===== config.mk =====
export PLATFORM = asap7
export DESIGN_NAME = bit_serializer_tx
export DESIGN_NICKNAME = d
export VERILOG_FILES = /design/src/rtl/bit_serializer_pkg.sv /design/src/rtl/bit_serializer_hold.sv /design/src/rtl/bit_serializer_tx.sv
export SDC_FILE = /design/constraint.sdc
export NUM_CORES = 1
export LEC_CHECK = 0
export BUFFER_PORTS_ARGS = -buffer_cell BUFx2_ASAP7_75t_R
export CORE_MARGIN = 1.2
export CORE_UTILIZATION = 32
export CORNER = BC
export CTS_CLUSTER_DIAMETER = 20
export DETAILED_ROUTE_END_ITERATION = 10
export GPL_TIMING_DRIVEN = 0
export HOLD_SLACK_MARGIN = 3.0
export PLACE_DENSITY_LB_ADDON = 0.1
export SLEW_MARGIN = 10
export SYNTH_ARGS = -nofsm -noshare
export SYNTH_HDL_FRONTEND = slang
export SYNTH_HIERARCHICAL = 1
export SYNTH_MINIMUM_KEEP_SIZE = 0
export SYNTH_SLANG_ARGS = --single-unit

===== constraint.sdc =====
# times in ps, capacitances in fF
create_clock -name clk -period 244 [get_ports clk]
set_input_delay 24.4 -clock clk [delete_from_list [all_inputs] [get_ports clk]]
set_output_delay 24.4 -clock clk [all_outputs]
set_load 0.5 [all_outputs]

===== src/rtl/bit_serializer_pkg.sv =====
// Shared types and helpers for the bit serializer feeding the 1000 sequence detector.
// ST_PARITY is only reachable when BIT_SERIALIZER_PARITY_EN is defined.
package bit_serializer_pkg;

    typedef enum logic [1:0] {
        ST_IDLE   = 2'd0,
        ST_SHIFT  = 2'd1,
        ST_PARITY = 2'd2
    } state_t;

    localparam int DEFAULT_WIDTH = 8;

    // Words up to 64 bits wide are zero-extended by the caller before this is applied.
    function automatic logic even_parity(input logic [63:0] word);
        return ^word;
    endfunction

endpackage


===== src/rtl/bit_serializer_hold.sv =====
// One-entry holding register between the word handshake and the shifter.
// A load and a drain on the same edge replace the stored word and keep the entry full.
module bit_serializer_hold
    import bit_serializer_pkg::*;
#(
    parameter int WIDTH = DEFAULT_WIDTH
) (
    input  logic             clk,
    input  logic             rst,
    input  logic             load,
    input  logic             drain,
    input  logic [WIDTH-1:0] din,
    output logic [WIDTH-1:0] dout,
    output logic             full
);

    logic [WIDTH-1:0] data_r;
    logic             full_r;

    // Buffer storage and occupancy flag.
    always_ff @(posedge clk or posedge rst) begin
        if (rst) begin
            data_r <= {WIDTH{1'b0}};
            full_r <= 1'b0;
        end else if (load) begin
            data_r <= din;
            full_r <= 1'b1;
        end else if (drain) begin
            full_r <= 1'b0;
        end
    end

    assign dout = data_r;
    assign full = full_r;

endmodule


===== src/rtl/bit_serializer_tx.sv =====
// Parallel-to-serial transmitter with a one-word holding buffer for gapless streaming.
// Define BIT_SERIALIZER_PARITY_EN to append an even-parity bit after every word.
module bit_serializer_tx
    import bit_serializer_pkg::*;
#(
    parameter int WIDTH     = DEFAULT_WIDTH,
    parameter bit MSB_FIRST = 1'b1
) (
    input  logic             clk,
    input  logic             rst,
    input  logic [WIDTH-1:0] data_in,
    input  logic             in_valid,
    output logic             in_ready,
    output logic             x,
    output logic             x_valid,
    output logic             word_done,
    output logic             busy
);

    localparam int CNT_W = $clog2(WIDTH);
    localparam logic [CNT_W-1:0] LAST_CNT = CNT_W'(WIDTH - 1);

    state_t           state_r, state_s;
    logic [CNT_W-1:0] cnt_r, cnt_s;
    logic [WIDTH-1:0] shreg_r, shreg_s;
    logic             x_r, x_s;
    logic             x_valid_r, x_valid_s;
    logic             word_done_r, word_done_s;
    logic             busy_r, busy_s;
    logic             in_ready_r, in_ready_s;
`ifdef BIT_SERIALIZER_PARITY_EN
    logic             par_r, par_s;
`endif

    logic             accept_s;
    logic             word_end_s;
    logic             load_shift_s;
    logic [WIDTH-1:0] load_word_s;
    logic             hold_load_s;
    logic             hold_drain_s;
    logic             hold_full_s;
    logic             hold_full_next_s;
    logic [WIDTH-1:0] hold_data_s;

    bit_serializer_hold #(.WIDTH(WIDTH)) u_hold (
        .clk   (clk),
        .rst   (rst),
        .load  (hold_load_s),
        .drain (hold_drain_s),
        .din   (data_in),
        .dout  (hold_data_s),
        .full  (hold_full_s)
    );

    assign accept_s = in_valid & in_ready_r;

    // Next-state, shifter and output-bit selection.
    always_comb begin
        state_s      = state_r;
        cnt_s        = cnt_r;
        shreg_s      = shreg_r;
        x_s          = 1'b0;
        x_valid_s    = 1'b0;
        word_end_s   = 1'b0;
        load_shift_s = 1'b0;
        load_word_s  = {WIDTH{1'b0}};
        hold_load_s  = 1'b0;
        hold_drain_s = 1'b0;
`ifdef BIT_SERIALIZER_PARITY_EN
        par_s        = par_r;
`endif
        case (state_r)
            ST_IDLE: begin
                if (accept_s) begin
                    load_shift_s = 1'b1;
                    load_word_s  = data_in;
                end else begin
                    state_s = ST_IDLE;
                end
            end
            ST_SHIFT: begin
                if (cnt_r == LAST_CNT) begin
`ifdef BIT_SERIALIZER_PARITY_EN
                    state_s     = ST_PARITY;
                    x_s         = par_r;
                    x_valid_s   = 1'b1;
                    hold_load_s = accept_s;
`else
                    word_end_s  = 1'b1;
`endif
                end else begin
                    x_s         = MSB_FIRST ? shreg_r[WIDTH-1] : shreg_r[0];
                    shreg_s     = MSB_FIRST ? {shreg_r[WIDTH-2:0], 1'b0} : {1'b0, shreg_r[WIDTH-1:1]};
                    x_valid_s   = 1'b1;
                    cnt_s       = cnt_r + CNT_W'(1);
                    hold_load_s = accept_s;
                end
            end
`ifdef BIT_SERIALIZER_PARITY_EN
            ST_PARITY: begin
                word_end_s = 1'b1;
            end
`endif
            default: begin
                state_s = ST_IDLE;
            end
        endcase

        // The buffered word wins; a same-edge accept can only happen with the buffer empty.
        if (word_end_s) begin
            if (hold_full_s) begin
                hold_drain_s = 1'b1;
                hold_load_s  = accept_s;
                load_shift_s = 1'b1;
                load_word_s  = hold_hold_word(hold_data_s);
            end else if (accept_s) begin
                load_shift_s = 1'b1;
                load_word_s  = data_in;
            end else begin
                state_s = ST_IDLE;
            end
        end else begin
            hold_drain_s = 1'b0;
        end

        if (load_shift_s) begin
            state_s   = ST_SHIFT;
            cnt_s     = {CNT_W{1'b0}};
            x_s       = MSB_FIRST ? load_word_s[WIDTH-1] : load_word_s[0];
            shreg_s   = MSB_FIRST ? {load_word_s[WIDTH-2:0], 1'b0} : {1'b0, load_word_s[WIDTH-1:1]};
            x_valid_s = 1'b1;
`ifdef BIT_SERIALIZER_PARITY_EN
            par_s     = even_parity(64'(load_word_s));
`endif
        end else begin
            load_shift_s = 1'b0;
        end
    end

    function automatic logic [WIDTH-1:0] hold_hold_word(input logic [WIDTH-1:0] w);
        return w;
    endfunction

    // Flags derived from the post-edge state so every output comes straight from a flop.
    always_comb begin
        hold_full_next_s = hold_load_s ? 1'b1 : (hold_drain_s ? 1'b0 : hold_full_s);
        in_ready_s       = ~hold_full_next_s;
        busy_s           = (state_s != ST_IDLE) | hold_full_next_s;
`ifdef BIT_SERIALIZER_PARITY_EN
        word_done_s      = (state_s == ST_PARITY);
`else
        word_done_s      = (state_s == ST_SHIFT) && (cnt_s == LAST_CNT);
`endif
    end

    // State and output registers.
    always_ff @(posedge clk or posedge rst) begin
        if (rst) begin
            state_r     <= ST_IDLE;
            cnt_r       <= {CNT_W{1'b0}};
            shreg_r     <= {WIDTH{1'b0}};
            x_r         <= 1'b0;
            x_valid_r   <= 1'b0;
            word_done_r <= 1'b0;
            busy_r      <= 1'b0;
            in_ready_r  <= 1'b1;
`ifdef BIT_SERIALIZER_PARITY_EN
            par_r       <= 1'b0;
`endif
        end else begin
            state_r     <= state_s;
            cnt_r       <= cnt_s;
            shreg_r     <= shreg_s;
            x_r         <= x_s;
            x_valid_r   <= x_valid_s;
            word_done_r <= word_done_s;
            busy_r      <= busy_s;
            in_ready_r  <= in_ready_s;
`ifdef BIT_SERIALIZER_PARITY_EN
            par_r       <= par_s;
`endif
        end
    end

    assign x         = x_r;
    assign x_valid   = x_valid_r;
    assign word_done = word_done_r;
    assign busy      = busy_r;
    assign in_ready  = in_ready_r;

endmodule


===== asap7_excerpts/config.mk =====
# Some lines of asap7/config.mk
# The design's config.mk overrides what is set with ?=.
export DONT_USE_CELLS          = *x1p*_ASAP7* *xp*_ASAP7*
export DONT_USE_CELLS          += SDF* ICG*
export IO_PLACER_H             ?= M4
export IO_PLACER_V             ?= M5
export MIN_ROUTING_LAYER       ?= M2
export MIN_CLK_ROUTING_LAYER   ?= M4
export MAX_ROUTING_LAYER       ?= M7

===== asap7_excerpts/tech.lef =====
# Some lines of asap7/lef/asap7_tech_1x_201209.lef
LAYER M2
  TYPE ROUTING ;
  DIRECTION HORIZONTAL ;
  WIDTH 0.018 ;
  PITCH 0.045 0.036 ;
END M2
LAYER M3
  TYPE ROUTING ;
  DIRECTION VERTICAL ;
  PITCH 0.036 ;
  WIDTH 0.018 ;
END M3
LAYER M4
  TYPE ROUTING ;
  DIRECTION HORIZONTAL ;
  PITCH 0.048 ;
  WIDTH 0.024 ;
END M4
LAYER M5
  TYPE ROUTING ;
  DIRECTION VERTICAL ;
  PITCH 0.048 ;
  WIDTH 0.024 ;
END M5
LAYER M6
  TYPE ROUTING ;
  DIRECTION HORIZONTAL ;
  PITCH 0.064 ;
  WIDTH 0.032 ;
END M6
LAYER M7
  TYPE ROUTING ;
  DIRECTION VERTICAL ;
  PITCH 0.064 ;
  WIDTH 0.032 ;
  TYPE ROUTING ;
  DIRECTION VERTICAL ;
END M7
# Some lines of asap7/lef/asap7sc7p5t_28_R_1x_220121a.lef
SITE asap7sc7p5t
  CLASS CORE ;
  SIZE 0.054 BY 0.270 ;
END asap7sc7p5t

===== asap7_excerpts/setRC.tcl =====
# Some lines of asap7/setRC.tcl
# Resistance in kohm and capacitance in fF, per um of wire. Final timing uses extracted values instead.
set_layer_rc -layer M2 -resistance 4.62311E-02 -capacitance 1.84542E-01
set_layer_rc -layer M3 -resistance 3.63251E-02 -capacitance 1.53955E-01
set_layer_rc -layer M4 -resistance 2.03083E-02 -capacitance 1.89434E-01
set_layer_rc -layer M5 -resistance 1.93005E-02 -capacitance 1.71593E-01
set_layer_rc -layer M6 -resistance 1.18619E-02 -capacitance 1.76146E-01
set_layer_rc -layer M7 -resistance 1.25311E-02 -capacitance 1.47030E-01
set_wire_rc -signal -resistance 3.23151E-02 -capacitance 1.73323E-01
set_wire_rc -clock -resistance 5.13971E-02 -capacitance 1.44549E-01

===== asap7_excerpts/cells.lib =====
/* Parts of the Liberty data used for synthesis and timing (excerpt, values as in the source).
   Cells: for some kinds of gate, the type with the most instances after synthesis of the first run.
   It also covers part of the worst setup path after layout of the first run. Delay tables are given
   for some arcs of that path, cut to the rows and columns near its slews and loads. Of an arc's
   conditions, only those that set its delay on the path are kept. Units and nominal conditions, the
   same in each file, are given once. Other cells, attributes and tables are omitted. */
/* asap7/lib/NLDM/asap7sc7p5t_INVBUF_RVT_FF_nldm_220122.lib.gz */
library (asap7sc7p5t_INVBUF_RVT_FF_nldm_211120) {
  delay_model : table_lookup;
  capacitive_load_unit (1,ff);
  leakage_power_unit : "1pW";
  time_unit : "1ps";
  voltage_unit : "1V";
  nom_temperature : 0;
  nom_voltage : 0.77;
  operating_conditions (PVT_0P77V_0C) {
    process : 1;
    temperature : 0;
    voltage : 0.77;
  }
  lu_table_template (delay_template_7x7_x1) {
    variable_1 : input_net_transition;
    variable_2 : total_output_net_capacitance;
  }
  cell (BUFx2_ASAP7_75t_R) {
    area : 0.0729;
    pin (Y) {
      direction : output;
      function : "A";
      timing () {
        related_pin : "A";
        timing_sense : positive_unate;
        timing_type : combinational;
        cell_rise (delay_template_7x7_x1) {
          index_1 ("5, 10");
          index_2 ("5.76, 11.52");
          values ( \
            "19.2469, 27.0069", \
            "20.7855, 28.5441" \
          );
        }
      }
    }
    pin (A) {
      direction : input;
      capacitance : 0.577042;
    }
  }
  cell (INVx1_ASAP7_75t_R) {
    area : 0.04374;
    leakage_power () {
      value : 32.6162;
    }
    pin (Y) {
      direction : output;
      function : "!A";
    }
    pin (A) {
      direction : input;
      capacitance : 0.683716;
    }
  }
  cell (INVx5_ASAP7_75t_R) {
    area : 0.10206;
    pin (Y) {
      direction : output;
      function : "!A";
      timing () {
        related_pin : "A";
        timing_sense : negative_unate;
        timing_type : combinational;
        cell_fall (delay_template_7x7_x1) {
          index_1 ("20, 40, 80");
          index_2 ("2.88, 5.76, 11.52");
          values ( \
            "6.59726, 9.01964, 12.7441", \
            "8.20061, 11.4463, 16.4159", \
            "10.0308, 14.3484, 21.0467" \
          );
        }
      }
    }
    pin (A) {
      direction : input;
      capacitance : 3.22842;
    }
  }
}
/* asap7/lib/NLDM/asap7sc7p5t_OA_RVT_FF_nldm_211120.lib.gz */
library (asap7sc7p5t_OA_RVT_FF_nldm_211120) {
  lu_table_template (delay_template_7x7_x1) {
    variable_1 : input_net_transition;
    variable_2 : total_output_net_capacitance;
  }
  cell (OA21x2_ASAP7_75t_R) {
    area : 0.10206;
    leakage_power () {
      value : 118.393;
    }
    pin (Y) {
      direction : output;
      function : "(A1 * B) + (A2 * B)";
      timing () {
        related_pin : "B";
        timing_sense : positive_unate;
        timing_type : combinational;
        when : "(A1 * !A2)";
        cell_rise (delay_template_7x7_x1) {
          index_1 ("10, 20, 40");
          index_2 ("1.44, 2.88");
          values ( \
            "17.1387, 19.688", \
            "18.9316, 21.4773", \
            "21.713, 24.3251" \
          );
        }
      }
    }
    pin (A1) {
      direction : input;
      capacitance : 0.618357;
    }
    pin (A2) {
      direction : input;
      capacitance : 0.64849;
    }
    pin (B) {
      direction : input;
      capacitance : 0.636321;
    }
  }
}
/* asap7/lib/NLDM/asap7sc7p5t_SIMPLE_RVT_FF_nldm_211120.lib.gz */
library (asap7sc7p5t_SIMPLE_RVT_FF_nldm_250407) {
  lu_table_template (delay_template_7x7) {
    variable_1 : input_net_transition;
    variable_2 : total_output_net_capacitance;
  }
  cell (AND2x2_ASAP7_75t_R) {
    area : 0.08748;
    cell_leakage_power : 91.3895;
    leakage_power () {
      value : 91.3895;
    }
    pin (Y) {
      direction : output;
      function : "(A * B)";
    }
    pin (A) {
      direction : input;
      capacitance : 0.565527;
    }
    pin (B) {
      direction : input;
      capacitance : 0.577011;
    }
  }
  cell (AND3x1_ASAP7_75t_R) {
    area : 0.08748;
    pin (Y) {
      direction : output;
      function : "(A * B * C)";
      timing () {
        related_pin : "B";
        timing_sense : positive_unate;
        timing_type : combinational;
        cell_rise (delay_template_7x7) {
          index_1 ("20, 40");
          index_2 ("2.88, 5.76, 11.52");
          values ( \
            "26.653, 34.652, 49.9277", \
            "29.5257, 37.6974, 53.023" \
          );
        }
      }
    }
    pin (A) {
      direction : input;
      capacitance : 0.653322;
    }
    pin (B) {
      direction : input;
      capacitance : 0.612447;
    }
    pin (C) {
      direction : input;
      capacitance : 0.645417;
    }
  }
  cell (NAND2x1_ASAP7_75t_R) {
    area : 0.08748;
    cell_leakage_power : 73.0228;
    leakage_power () {
      value : 73.0228;
    }
    pin (Y) {
      direction : output;
      function : "(!A) + (!B)";
    }
    pin (A) {
      direction : input;
      capacitance : 1.07898;
    }
    pin (B) {
      direction : input;
      capacitance : 1.08055;
    }
  }
}
/* asap7/lib/NLDM/asap7sc7p5t_SEQ_RVT_FF_nldm_220123.lib */
library (asap7sc7p5t_SEQ_RVT_FF_nldm_220123) {
  lu_table_template (delay_template_7x7) {
    variable_1 : input_net_transition;
    variable_2 : total_output_net_capacitance;
  }
  cell (DFFASRHQNx1_ASAP7_75t_R) {
    area : 0.37908;
    leakage_power () {
      value : 190.671;
    }
    pin (QN) {
      direction : output;
      function : "IQN";
      timing () {
        related_pin : "CLK";
        timing_sense : non_unate;
        timing_type : rising_edge;
        cell_fall (delay_template_7x7) {
          index_1 ("20, 40");
          index_2 ("0.72, 1.44");
          values ( \
            "40.8568, 44.7739", \
            "45.0069, 48.9207" \
          );
        }
      }
    }
    pin (CLK) {
      direction : input;
      capacitance : 0.503152;
    }
    pin (D) {
      direction : input;
      capacitance : 0.623429;
    }
    pin (RESETN) {
      direction : input;
      capacitance : 0.802909;
    }
    pin (SETN) {
      direction : input;
      capacitance : 1.16446;
    }
    ff (IQN,IQNN) {
      clear : "!SETN";
      clocked_on : "CLK";
      next_state : "!D";
      preset : "!RESETN";
    }
  }
}

; Word-level counts from Yosys, hierarchy flattened
; Index checks and enable logic that the tools add are counted.
; W data, S select, Z words.
[op_classes]
n_addsub = 1
multipliers = 0
div = 0
magnitude_cmp = 0
eq_ne = 5
n_shift = 0
mux = 38
bitwise_logic = 3
reduce_logical = 5
[op_table]
columns = cell, n
row1 = $mux W8, 8
row2 = $mux W1, 21
row3 = $mux W2, 5
row4 = $mux W3, 3
row5 = $eq A3 B3 Y1 const B, 2
row6 = $eq A2 B1 Y1 const B, 2
row7 = $pmux W2 S2, 1
row8 = $reduce_bool A2 Y1, 2
row9 = $add A3 B1 Y3 const B, 1
row10 = $logic_not A2 Y1, 1
row11 = $ne A2 B1 Y1 const B, 1
row12 = $reduce_and A2 Y1, 1
row13 = $and A1 B1 Y1, 1
row14 = $logic_and A1 B1 Y1, 1
row15 = $not A1 Y1, 1
row16 = $or A1 B1 Y1, 1
[word_totals]
ff_bits = 27
latch_bits = 0
ramBits = 0
romBits = 0
inputBits = 11
out_inout_bits = 5
elab_cells = 62
n_memories = 0

; Logic depth before layout (Yosys ltp)
; Gate-level depths: netlist of the first run.
[logic_depth]
word_depth = 9
depth_mapped = 8
ltp_nobuf = 6

; Modules after synthesis
; Netlist of the first run, hierarchy kept.
[by_module_without_submodules]
columns = mod, instances, cells_each, area_per_inst_um2, seq_area_each_um2
row1 = bit_serializer_tx, 1, 106, 14.565, 5.686
row2 = bit_serializer_hold, 1, 39, 5.832, 3.412

; Worst setup path after synthesis of the first run
; OpenSTA, ideal clock, no wires.
[synth_path]
kind = register to register
startpoint = reg in_ready_r (netlist: in_ready)
endpoint = reg u_hold.data_r[5] (netlist: u_hold/dout[5])
setup_time_ps = 14.6
arrival_time_ps = 173.7
required_ps = 229.4
setup_slack_ps = 55.6
path_stages_with_launch = 9
path_buffers = 2
synth_period_minus_slack_ps = 188.4
cell_sequence = DFFASRHQNx1 -> INVx2 -> AND2x2 -> BUFx2 -> AND3x1 -> INVx5 -> BUFx6f -> NAND2x2 -> OA21x2
[synth_between]
elab_chain_cells = 5
[synth_rtl]
columns = element, line
row1 = "start, declared", bit_serializer_tx.sv:30  ; logic in_ready_r, in_ready_s;
row2 = "start signal, assigned", bit_serializer_tx.sv:178  ; in_ready_r <= in_ready_s;
row3 = $and A1 B1 Y1 (*), bit_serializer_tx.sv:55  ; assign accept_s = in_valid & in_ready_r;
row4 = $mux W1, bit_serializer_tx.sv:82  ; if (cnt_r == LAST_CNT) begin
row5 = $mux W1, bit_serializer_tx.sv:72  ; case (state_r)
row6 = $mux W1, bit_serializer_tx.sv:111  ; if (hold_full_s) begin
row7 = $mux W1 (*), bit_serializer_tx.sv:110  ; if (word_end_s) begin
row8 = net hold_load_s, bit_serializer_tx.sv:39  ; logic hold_load_s;
row9 = "end signal, assigned", bit_serializer_hold.sv:23  ; data_r <= {WIDTH{1'b0}};
row10 = "end signal, assigned", bit_serializer_hold.sv:26  ; data_r <= din;
row11 = "end, declared", bit_serializer_hold.sv:17  ; logic [WIDTH-1:0] data_r;
; The timed path passes the listed nets; every way through them passes the cells marked *.
; A chain may end at the register's enable or synchronous reset.

; Worst setup path in the final report of the first run
; Same ends and word-level chain as after synthesis.

; Use of the excerpt's cells after synthesis of the first run
[synth_cells_by_type]
columns = cell, n, area_um2
row1 = INVx1, 27, 1.181
row2 = DFFASRHQNx1, 24, 9.098
row3 = OA21x2, 16, 1.633
row4 = NAND2x1, 15, 1.312
row5 = AND2x2, 10, 0.875
row6 = AND3x1, 4, 0.350
row7 = BUFx2, 2, 0.146
row8 = INVx5, 1, 0.102
row9 = types not in the excerpt (20), 46, 5.701
row10 = all cells, 145, 20.397

; Slew, load and delay along the final worst setup path of the first run
; With extracted wires. A load is pins plus wire; the timer also models wire resistance, so a delay can differ from the table's value at that load.
[layout_path_start]
kind = register to register
launch_clk_at_ps = 36.6
[layout_path_arcs]
columns = cell, pins, edges, input_wire_delay_ps, input_slew_ps, fanout, output_load_fF, arc_delay_ps, out_arrival_ps
row1 = DFFASRHQNx1, CLK->QN, rise->fall, 0.0, 31.7, 1, 1.37, 46.8, 83.4
row2 = INVx2, A->Y, fall->rise, 0.1, 18.5, 9, 7.26, 16.9, 100.4
row3 = AND2x2, A->Y, rise->rise, 1.1, 26.0, 3, 1.77, 18.7, 120.2
row4 = BUFx2, A->Y, rise->rise, 0.1, 9.7, 10, 7.68, 22.4, 142.7
row5 = AND3x1, B->Y, rise->rise, 2.0, 27.9, 1, 3.26, 28.8, 173.4
row6 = INVx5, A->Y, rise->fall, 0.1, 24.3, 8, 9.89, 11.3, 184.8
row7 = BUFx6f, A->Y, fall->fall, 1.4, 18.5, 10, 9.82, 18.5, 204.8
row8 = NAND2x2, A->Y, fall->rise, 2.5, 15.3, 1, 0.72, 9.7, 217.0
row9 = OA21x2, B->Y, rise->rise, 0.1, 10.7, 1, 0.92, 16.3, 233.4
[layout_capture]
arrival_time_ps = 233.5
required_ps = 269.1
setup_slack_ps = 35.6

==> impl_metrics.toml, run 1 <==
[setup_path]
r2r_start = "in_ready"
crit_family = "buffers and inverters"
crit_path_end_kind = "flip-flop"
critPathLaunchType = "flip-flop"
r2r_cells = 8
slowest_delay_ps = 47
crit_chain = "INVx2, AND2x2, BUFx2, AND3x1, INVx5, BUFx6f, NAND2x2, OA21x2"
crit_start = "in_ready"
arrival_ps = 234
required_ps = 269
slowest_stage = "DFFASRHQNx1"
reg2reg_to = "u_hold/dout[5]"
critPathKind = "flip-flop to flip-flop"
crit_fanout = 10
crit_end = "u_hold/dout[5]"
cp_num_buf_inv = 4
r2r_slack_ps = 36
critical_path_depth = 8

[floorplan]
die_y_um = 10.4
rows = 29
initial_utilization_pct = 32.8
die_w_um = 10.4
io_pins = 16
dieArea_um2 = 108
core_area_um2 = 62.2

[synth]
avgSynthCellArea_um2 = 0.141
syn_area_um2 = 20.4
netlist_instances = 145
synth_most_common_cell = "INVx1"
synthArstFlopShare_pct = 100
synth-seq-cells = 24
synth_top_area_cell = "DFFASRHQNx1"
netlist.area_leader.share_pct = 44.6
ys_warn_count = 33
synth_top_cells_by_count = "INVx1 (27), DFFASRHQNx1 (24), OA21x2 (16)"
synthFlopType = "DFFASRHQNx1"
synth.distinct_cells = 28
synthTopCellsByArea = "DFFASRHQNx1 (45%), OA21x2 (8.0%), NAND2x1 (6.4%)"
seq_area_frac_synth_pct = 44.6

[clocking]
cts.sinks = 24
numCtsBuffers = 3
clk_latency_ps = 37
htreeDepth = 1
postCtsSetupRepairBufs = 0
cts_tree = "done"
cts_resized = 0
clockRootBuffer = "BUFx2"
clockBufferDepth = 2
clk_pin_slew_ps = 32

[global_routing]
grt_pass1_wl_um = 630
grt_usage_pct = 4.39
first_global_vias = 1384
grt-ovfl-total = 0
grt_max_degree = 16

[min_path]
hp-class = "input pin to async pin"

[final_layout]
area_growth_pct = 22.7
final_cell_area_um2 = 25.0
nNetsFinal = 206
antennaDiodeCount = 0
drive_above_1_share_pct = 38.1
fin_util_pct = 40.3

[route]
routed_wl_um = 363
wl_per_cell_um = 1.44
drt_iter0_markers = 20
wl_m2_um = 151
vias = 1388
drc = 0
viasPerCell = 5.51
wl_m4_um = 20
detail-route-antenna-nets = 0
m3_length_um = 179
dr.pass1.iters = 2

[place]
io_buffers = 14
placed_area_um2 = 24.1
globalplace.congestion = 0.485
dp_hpwl_um = 294

[power_and_ir_drop]
design_power_total_mw = 0.195
p_leak_nw = 15.4
vdd_drop_max_uv = 2000
power_density_nw_per_um2 = 7780

[flow_run]
max_cap_viol_count = 0

[sta]
setup_viol = 0
worst_pin_slew_ps = 96.9
fin_tns_setup_ps = 0
max_slew_margin_pct = 69.7
min_period_ps = 208
timing.fmax_mhz = 4800
slew_violations = 0
rsz0062_at_grt = "no"
hold_viol = 0
fin_skew_ps = 3.20
min_period_over_period_pct = 85.4

[outcome]
run_status = "finished, final reports clean"
## flip-flops by register name, indices dropped and copies added, names as in the netlist
| name | count |
|---|---|
| u_hold/dout | 8 |
| shreg_r | 7 |
| cnt_r | 3 |
| busy | 1 |
| in_ready | 1 |
| u_hold/full | 1 |
| word_done | 1 |
| x | 1 |
| x_valid | 1 |
## how the worst min path moves through the flow
| stage | to | cells past startpoint | start | slack [ps] |
|---|---|---|---|---|
| after floorplan | u_hold/dout[0] | 1 | rst | 22 |
| after global routing | u_hold/full | 3 | rst | 5 |
| final | u_hold/dout[7] | 3 | rst | 6 |
| after global placement | u_hold/dout[0] | 2 | rst | 37 |
| after CTS | u_hold/dout[7] | 3 | rst | 5 |
| after detailed placement | u_hold/dout[0] | 2 | rst | 38 |
## routing by layer
metal / part of all wire, % / GRT usage (%) / vias to the layer above
M5: 3.3 / 1.57 / 0
M3: 49 / 8.77 / 57
M2: 42 / 9.80 / 767
M6: 0 / 0 / 0
M7: 0 / 0 / -
M1: - / - / 553
M4: 5.5 / 1.18 / 11
## report_power, final
part / internal, mW / switching (mW)
clock network: 0.0193 / 0.0477
registers: 0.112 / 0
logic: 0.00544 / 0.0101
total: 0.137 / 0.0578
## cell usage in the layout, fill, tap and decap left out, types with 2 or more instances in the layout
| cell | count |
|---|---|
| AND2x2 | 10 |
| AND3x1 | 4 |
| AND4x1 | 6 |
| AO21x1 | 2 |
| AO32x1 | 8 |
| BUFx2 | 28 |
| BUFx6f | 4 |
| DFFASRHQNx1 | 24 |
| INVx1 | 27 |
| INVx2 | 2 |
| NAND2x1 | 15 |
| NOR2x1 | 2 |
| OA21x2 | 16 |
| OA31x2 | 6 |
| OR3x1 | 3 |
| TIEHIx1 | 24 |
## worst reg2reg max path, stage by stage, from the launching register on
cell and delay, ps:
DFFASRHQNx1 47, INVx2 17, AND2x2 20, BUFx2 22, AND3x1 31, INVx5 11, BUFx6f 20, NAND2x2 12
OA21x2 16
## repair_timing
action,4_1_cts,5_1_grt
setup endpoints to repair,0,0
endpoints found under the hold margin,18,0
hold buffers,9,0
## metrics by stage
stage | setup WS, ps | std cells | hold WS [ps]
2_1_floorplan | 55.6 | 167 | 21.5
3_3_place_gp | 44.4 | 239 | 36.8
3_5_place_dp | 43.7 | 239 | 37.6
4_1_cts | 37.0 | 252 | 4.79
5_1_grt | 29.7 | 252 | 4.91
6_report | 35.6 | 252 | 5.93
## area by class of cell
type                       instances  area (um^2)
buffer                             8        0.933
clock buffer                       3        0.219
clock inverter                     1       0.0729
fill                             321         37.1
inverter                          30         1.40
multi-input combinational         81         8.88
sequential                        24         9.10
tap                               58         1.69
tie                               24         1.05
timing repair buffer              23         1.68
## cells by family (layout without fill, tap and decap cells)
family                    after synthesis  in the layout  share of synthesized area [%]
other                                   2             24                          0.429
and+or+nand+nor                        43             43                           19.6
buffers and inverters                  38             65                           11.4
DFF                                    24             24                           44.6
AOI/OAI and AO/OA                      37             37                           23.2
xor gates and xnor gates                1              1                          0.786
Power figures use the tool's default switching activity.
==> run 2: changes to the inputs <==
- SYNTH_HIERARCHICAL: 1 -> default
- SYNTH_MINIMUM_KEEP_SIZE: 0 -> default
==> impl_metrics.toml, run 2 <==
[floorplan]
core_area_um2 = 54.7
die_w_um = 9.98
rows = 27
io_pins = 16
die_y_um = 9.98
initial_utilization_pct = 33.6
dieArea_um2 = 99.5

[synth]
synth.distinct_cells = 26
synth_most_common_cell = "DFFASRHQNx1"
synth-seq-cells = 24
synthFlopType = "DFFASRHQNx1"
avgSynthCellArea_um2 = 0.145
netlist_instances = 127
synthArstFlopShare_pct = 100
synth_top_area_cell = "DFFASRHQNx1"
seq_area_frac_synth_pct = 49.5
synthTopCellsByArea = "DFFASRHQNx1 (50%), OA21x2 (12%), NOR2x1 (5.7%)"
syn_area_um2 = 18.4
synth_top_cells_by_count = "DFFASRHQNx1 (24), INVx1 (23), OA21x2 (22)"
ys_warn_count = 1
netlist.area_leader.share_pct = 49.5

[sta]
min_period_over_period_pct = 75.9
max_slew_margin_pct = 51.6
setup_viol = 0
timing.fmax_mhz = 5400
worst_pin_slew_ps = 155
min_period_ps = 185
fin_tns_setup_ps = 0
hold_viol = 0
slew_violations = 0
fin_skew_ps = 2.97
rsz0062_at_grt = "no"

[route]
drc = 0
viasPerCell = 5.77
m3_length_um = 169
wl_m4_um = 18
drt_iter0_markers = 25
highest_layer = "M5"
dr.pass1.iters = 3
wl_m2_um = 156
routed_wl_um = 355
vias = 1286
detail-route-antenna-nets = 0
wl_per_cell_um = 1.59

[global_routing]
grt_pass1_wl_um = 577
grt_usage_pct = 4.56
grt-ovfl-total = 0
grt_max_degree = 25
first_global_vias = 1254

[final_layout]
seqCellArea_um2 = 9.10
nNetsFinal = 181
largest_reg_flops = 8
drive_above_1_share_pct = 37.9
stdcell_count = 223
multi_input_comb_area_um2 = 7.65
layout_common_cells = "DFFASRHQNx1 (24), TIEHIx1 (24), INVx1 (23)"
fin_util_pct = 41.0
area_growth_pct = 22.1
fill_cells = 285
antennaDiodeCount = 0

[clocking]
numCtsBuffers = 3
cts_tree = "done"
clockBufferDepth = 2
postCtsSetupRepairBufs = 0
clk_latency_ps = 37
htreeDepth = 1
cts.sinks = 24
holdBufCountCts = 0
cts_resized = 0
clk_pin_slew_ps = 31
clockRootBuffer = "BUFx2"

[setup_path]
crit_chain = "INVx1, AO31x2, BUFx3, OA21x2, OA33x2"
slowest_delay_ps = 60
crit_family = "compound AO/OA/AOI/OAI gates"
crit_path_end_kind = "flip-flop"
critPathKind = "flip-flop to flip-flop"
required_ps = 268
arrival_ps = 209
slowest_stage = "DFFASRHQNx1"
cp_num_buf_inv = 2
critPathLaunchType = "flip-flop"
crit_fanout = 10

[place]
dp_hpwl_um = 259
dp.cells = 219
globalplace.congestion = 0.526
io_buffers = 15

[min_path]
hp-class = "input pin to flip-flop"

[power_and_ir_drop]
design_power_total_mw = 0.838
vdd_drop_max_uv = 6060
p_leak_nw = 9.96
power_density_nw_per_um2 = 37300

[flow_run]
max_cap_viol_count = 0

[outcome]
run_status = "finished, final reports clean"
## run 2: cell types whose count changed after synthesis, sizes merged, moves of 5 or more
| cell | before | now |
|---|---|---|
| NAND2 | 16 | 2 |
| NOR2 | 2 | 12 |
| AO32 | 8 | 0 |
| AND2 | 10 | 4 |
| AND4 | 6 | 0 |
| OA21 | 16 | 22 |
| OA31 | 6 | 0 |
| OA33 | 0 | 6 |
| OR3 | 3 | 9 |
| INV | 30 | 25 |
## run 2: cell families after synthesis
kind of cell | count (synthesis) | share of synthesized area (%)
AO/OA/AOI/OAI | 39 | 24.9
buffers and inverters | 29 | 8.57
other | 1 | 0.238
flip-flops | 24 | 49.5
AND/OR/NAND/NOR | 34 | 16.7
## run 2: path summary, 6_finish.rpt
path	from	endpoint	slack, ps	cells after the start
worst max-delay path	cnt_r[0]	shreg_r[7]	59	5
min in group asynchronous	rst	u_hold.dout[3]	21	2
max in group asynchronous	rst	in_ready	166	2
worst max register to register	cnt_r[0]	shreg_r[7]	59	5
worst min-delay path	data_in[6]	u_hold.dout[6]	14	3
worst min register to register	shreg_r[1]	shreg_r[1]	52	2
## run 2: area by class of cell
class	count	area share, %
flip-flops and latches	24	40.5
well taps	54	7.02
tie cells	24	4.68
inverters	25	5.00
multi-input cells	73	34.1
repair buffers	15	4.87
plain buffers	4	2.01
clock buffers	4	1.75
## run 2: worst reg2reg max path: stages, from the launching register on
cell and delay, ps:
DFFASRHQNx1 60, INVx1 24, AO31x2 28, BUFx3 26
OA21x2 18, OA33x2 18
## run 2: stage by stage
stage | cell area, um^2 | hold slack (ps) | worst slack [ps]
finish | 22.4 | 13.6 | 58.7
global placement | 22.0 | 50.7 | 63.6
detailed placement | 22.0 | 51.5 | 62.5
CTS | 22.4 | 12.9 | 58.2
floorplan | 19.4 | 42.4 | 75.4
global route | 22.4 | 11.4 | 51.4
## run 2: layer usage
metal,vias up,GRT usage [%]
M1,491,-
M2,737,10.4
M3,46,8.84
M4,12,1.35
M5,0,1.61
M6,0,0
M7,-,0
## run 2: report_power, final
group,switching [mW],total (mW),internal [mW]
combinational,0.204,0.442,0.238
clock,0.0457,0.0810,0.0353
sequential,0.0512,0.314,0.263
total,0.301,0.838,0.536
==> run 3: changes to the inputs <==
- clock period: 244 -> 154 ps (I/O delays scaled with it)
==> impl_metrics.toml, run 3 (synthesis gave the netlist of run 2 again) <==
[sta]
timing.fmax_mhz = 5900
hold_viol = 0
fin_skew_ps = 4.20
min_period_over_period_pct = 110
min_period_ps = 169
setup_viol = 15
fin_tns_setup_ps = -127
hold_ws_ps = 5.41
rsz0062_at_grt = "yes"
max_slew_margin_pct = 50.8
slew_violations = 0
fin_ws_ps = -15.5
worst_pin_slew_ps = 158

[route]
routed_wl_um = 381
drt_iter0_markers = 41
detail-route-antenna-nets = 0
drc = 0
dr.pass1.iters = 2
viasPerCell = 5.72
wl_per_cell_um = 1.59
vias = 1368

[outcome]
violations = "setup timing"
run_status = "complete, but fails checks"

[final_layout]
largest_reg_flops = 8
nNetsFinal = 197
fin_util_pct = 44.6
antennaDiodeCount = 0
layout_common_cells = "DFFASRHQNx1 (24), TIEHIx1 (24), INVx1 (22), OA21x2 (22), BUFx2 (21)"
drive_above_1_share_pct = 45.9
fill_cells = 319
area_growth_pct = 32.9
stdcell_count = 239
final_cell_area_um2 = 24.4

[min_path]
hp-class = "input pin to flip-flop"

[floorplan]
initial_utilization_pct = 33.6
core_area_um2 = 54.7
io_pins = 16
dieArea_um2 = 99.5
die_w_um = 9.98
die_y_um = 9.98
rows = 27

[global_routing]
first_global_vias = 1323
grt_pass1_wl_um = 621
grt_usage_pct = 4.90
grt_max_degree = 25
grt-ovfl-total = 0

[power_and_ir_drop]
p_leak_nw = 11.7
vdd_drop_max_uv = 9310
power_density_nw_per_um2 = 60100
design_power_total_mw = 1.47

[clocking]
numCtsBuffers = 3
clockBufferDepth = 2
cts.sinks = 24
cts_tree = "done"
clk_pin_slew_ps = 32
clk_latency_ps = 37
htreeDepth = 1
clockRootBuffer = "BUFx2"

[place]
io_buffers = 15
placed_area_um2 = 22.1
dp.cells = 219
dp_hpwl_um = 256
globalplace.congestion = 0.522
dp_slack_ps = -23.9

[flow_run]
max_cap_viol_count = 0

[setup_path]
critPathKind = "flip-flop to flip-flop"
crit_fanout = 7
arrival_ps = 193
critPathLaunchType = "flip-flop"
crit_path_end_kind = "flip-flop"
required_ps = 178
run 3: repair_timing:
| action | in CTS | in global routing |
|---|---|---|
| pin swaps | 5 | 2 |
| endpoints found under the setup margin | 22 | 21 |
| setup buffers | 11 | 1 |
| hold endpoints to repair | 0 | 4 |
| cloned | 1 | 0 |
| gates resized for setup | 13 | 3 |
| hold buffers | 0 | 4 |
run 3: critical path, cell delays in order (launching register included):
cell	delay, ps
DFFASRHQNx1	59
OR4x2	41
OR2x6	25
NOR2x1	9
OA33x2	19
run 3: path summary, 6_finish.rpt:
| kind | startpoint | to | slack [ps] | cells past startpoint |
|---|---|---|---|---|
| worst max-delay path | cnt_r[1] | shreg_r[4] | -15 | 4 |
| worst min-delay path | data_in[3] | u_hold.dout[3] | 5 | 3 |
| worst max register to register | cnt_r[1] | shreg_r[4] | -15 | 4 |
| worst min register to register | shreg_r[1] | shreg_r[1] | 52 | 2 |
| max in group asynchronous | rst | in_ready | 83 | 2 |
| min in group asynchronous | rst | cnt_r[1] | 12 | 2 |
run 3: layer usage:
metal / vias to the layer above / track usage, % / wire, um
M6: 0 / 0 / 0
M4: 13 / 1.23 / 17
M7: - / 0 / 0
M5: 0 / 1.65 / 13
M1: 524 / - / -
M3: 49 / 10.1 / 186
M2: 782 / 10.8 / 163
run 3: where the power goes:
| group | internal (mW) | leakage, nW | switching, mW |
|---|---|---|---|
| combinational | 0.469 | 8.53 | 0.375 |
| clock | 0.0560 | 0.283 | 0.0742 |
| sequential | 0.417 | 2.87 | 0.0759 |
| total | 0.942 | 11.7 | 0.526 |
run 3: layout make-up:
cell class                 count  area [um^2]  area share (%)
clock buffer                   4        0.394            1.61
multi-input combinational     74         8.12            33.3
tap                           54         1.57            6.45
inverter                      25         1.18            4.84
buffer                         3        0.408            1.67
tie                           24         1.05            4.30
sequential                    24         9.10            37.3
timing repair buffer          31         2.60            10.6
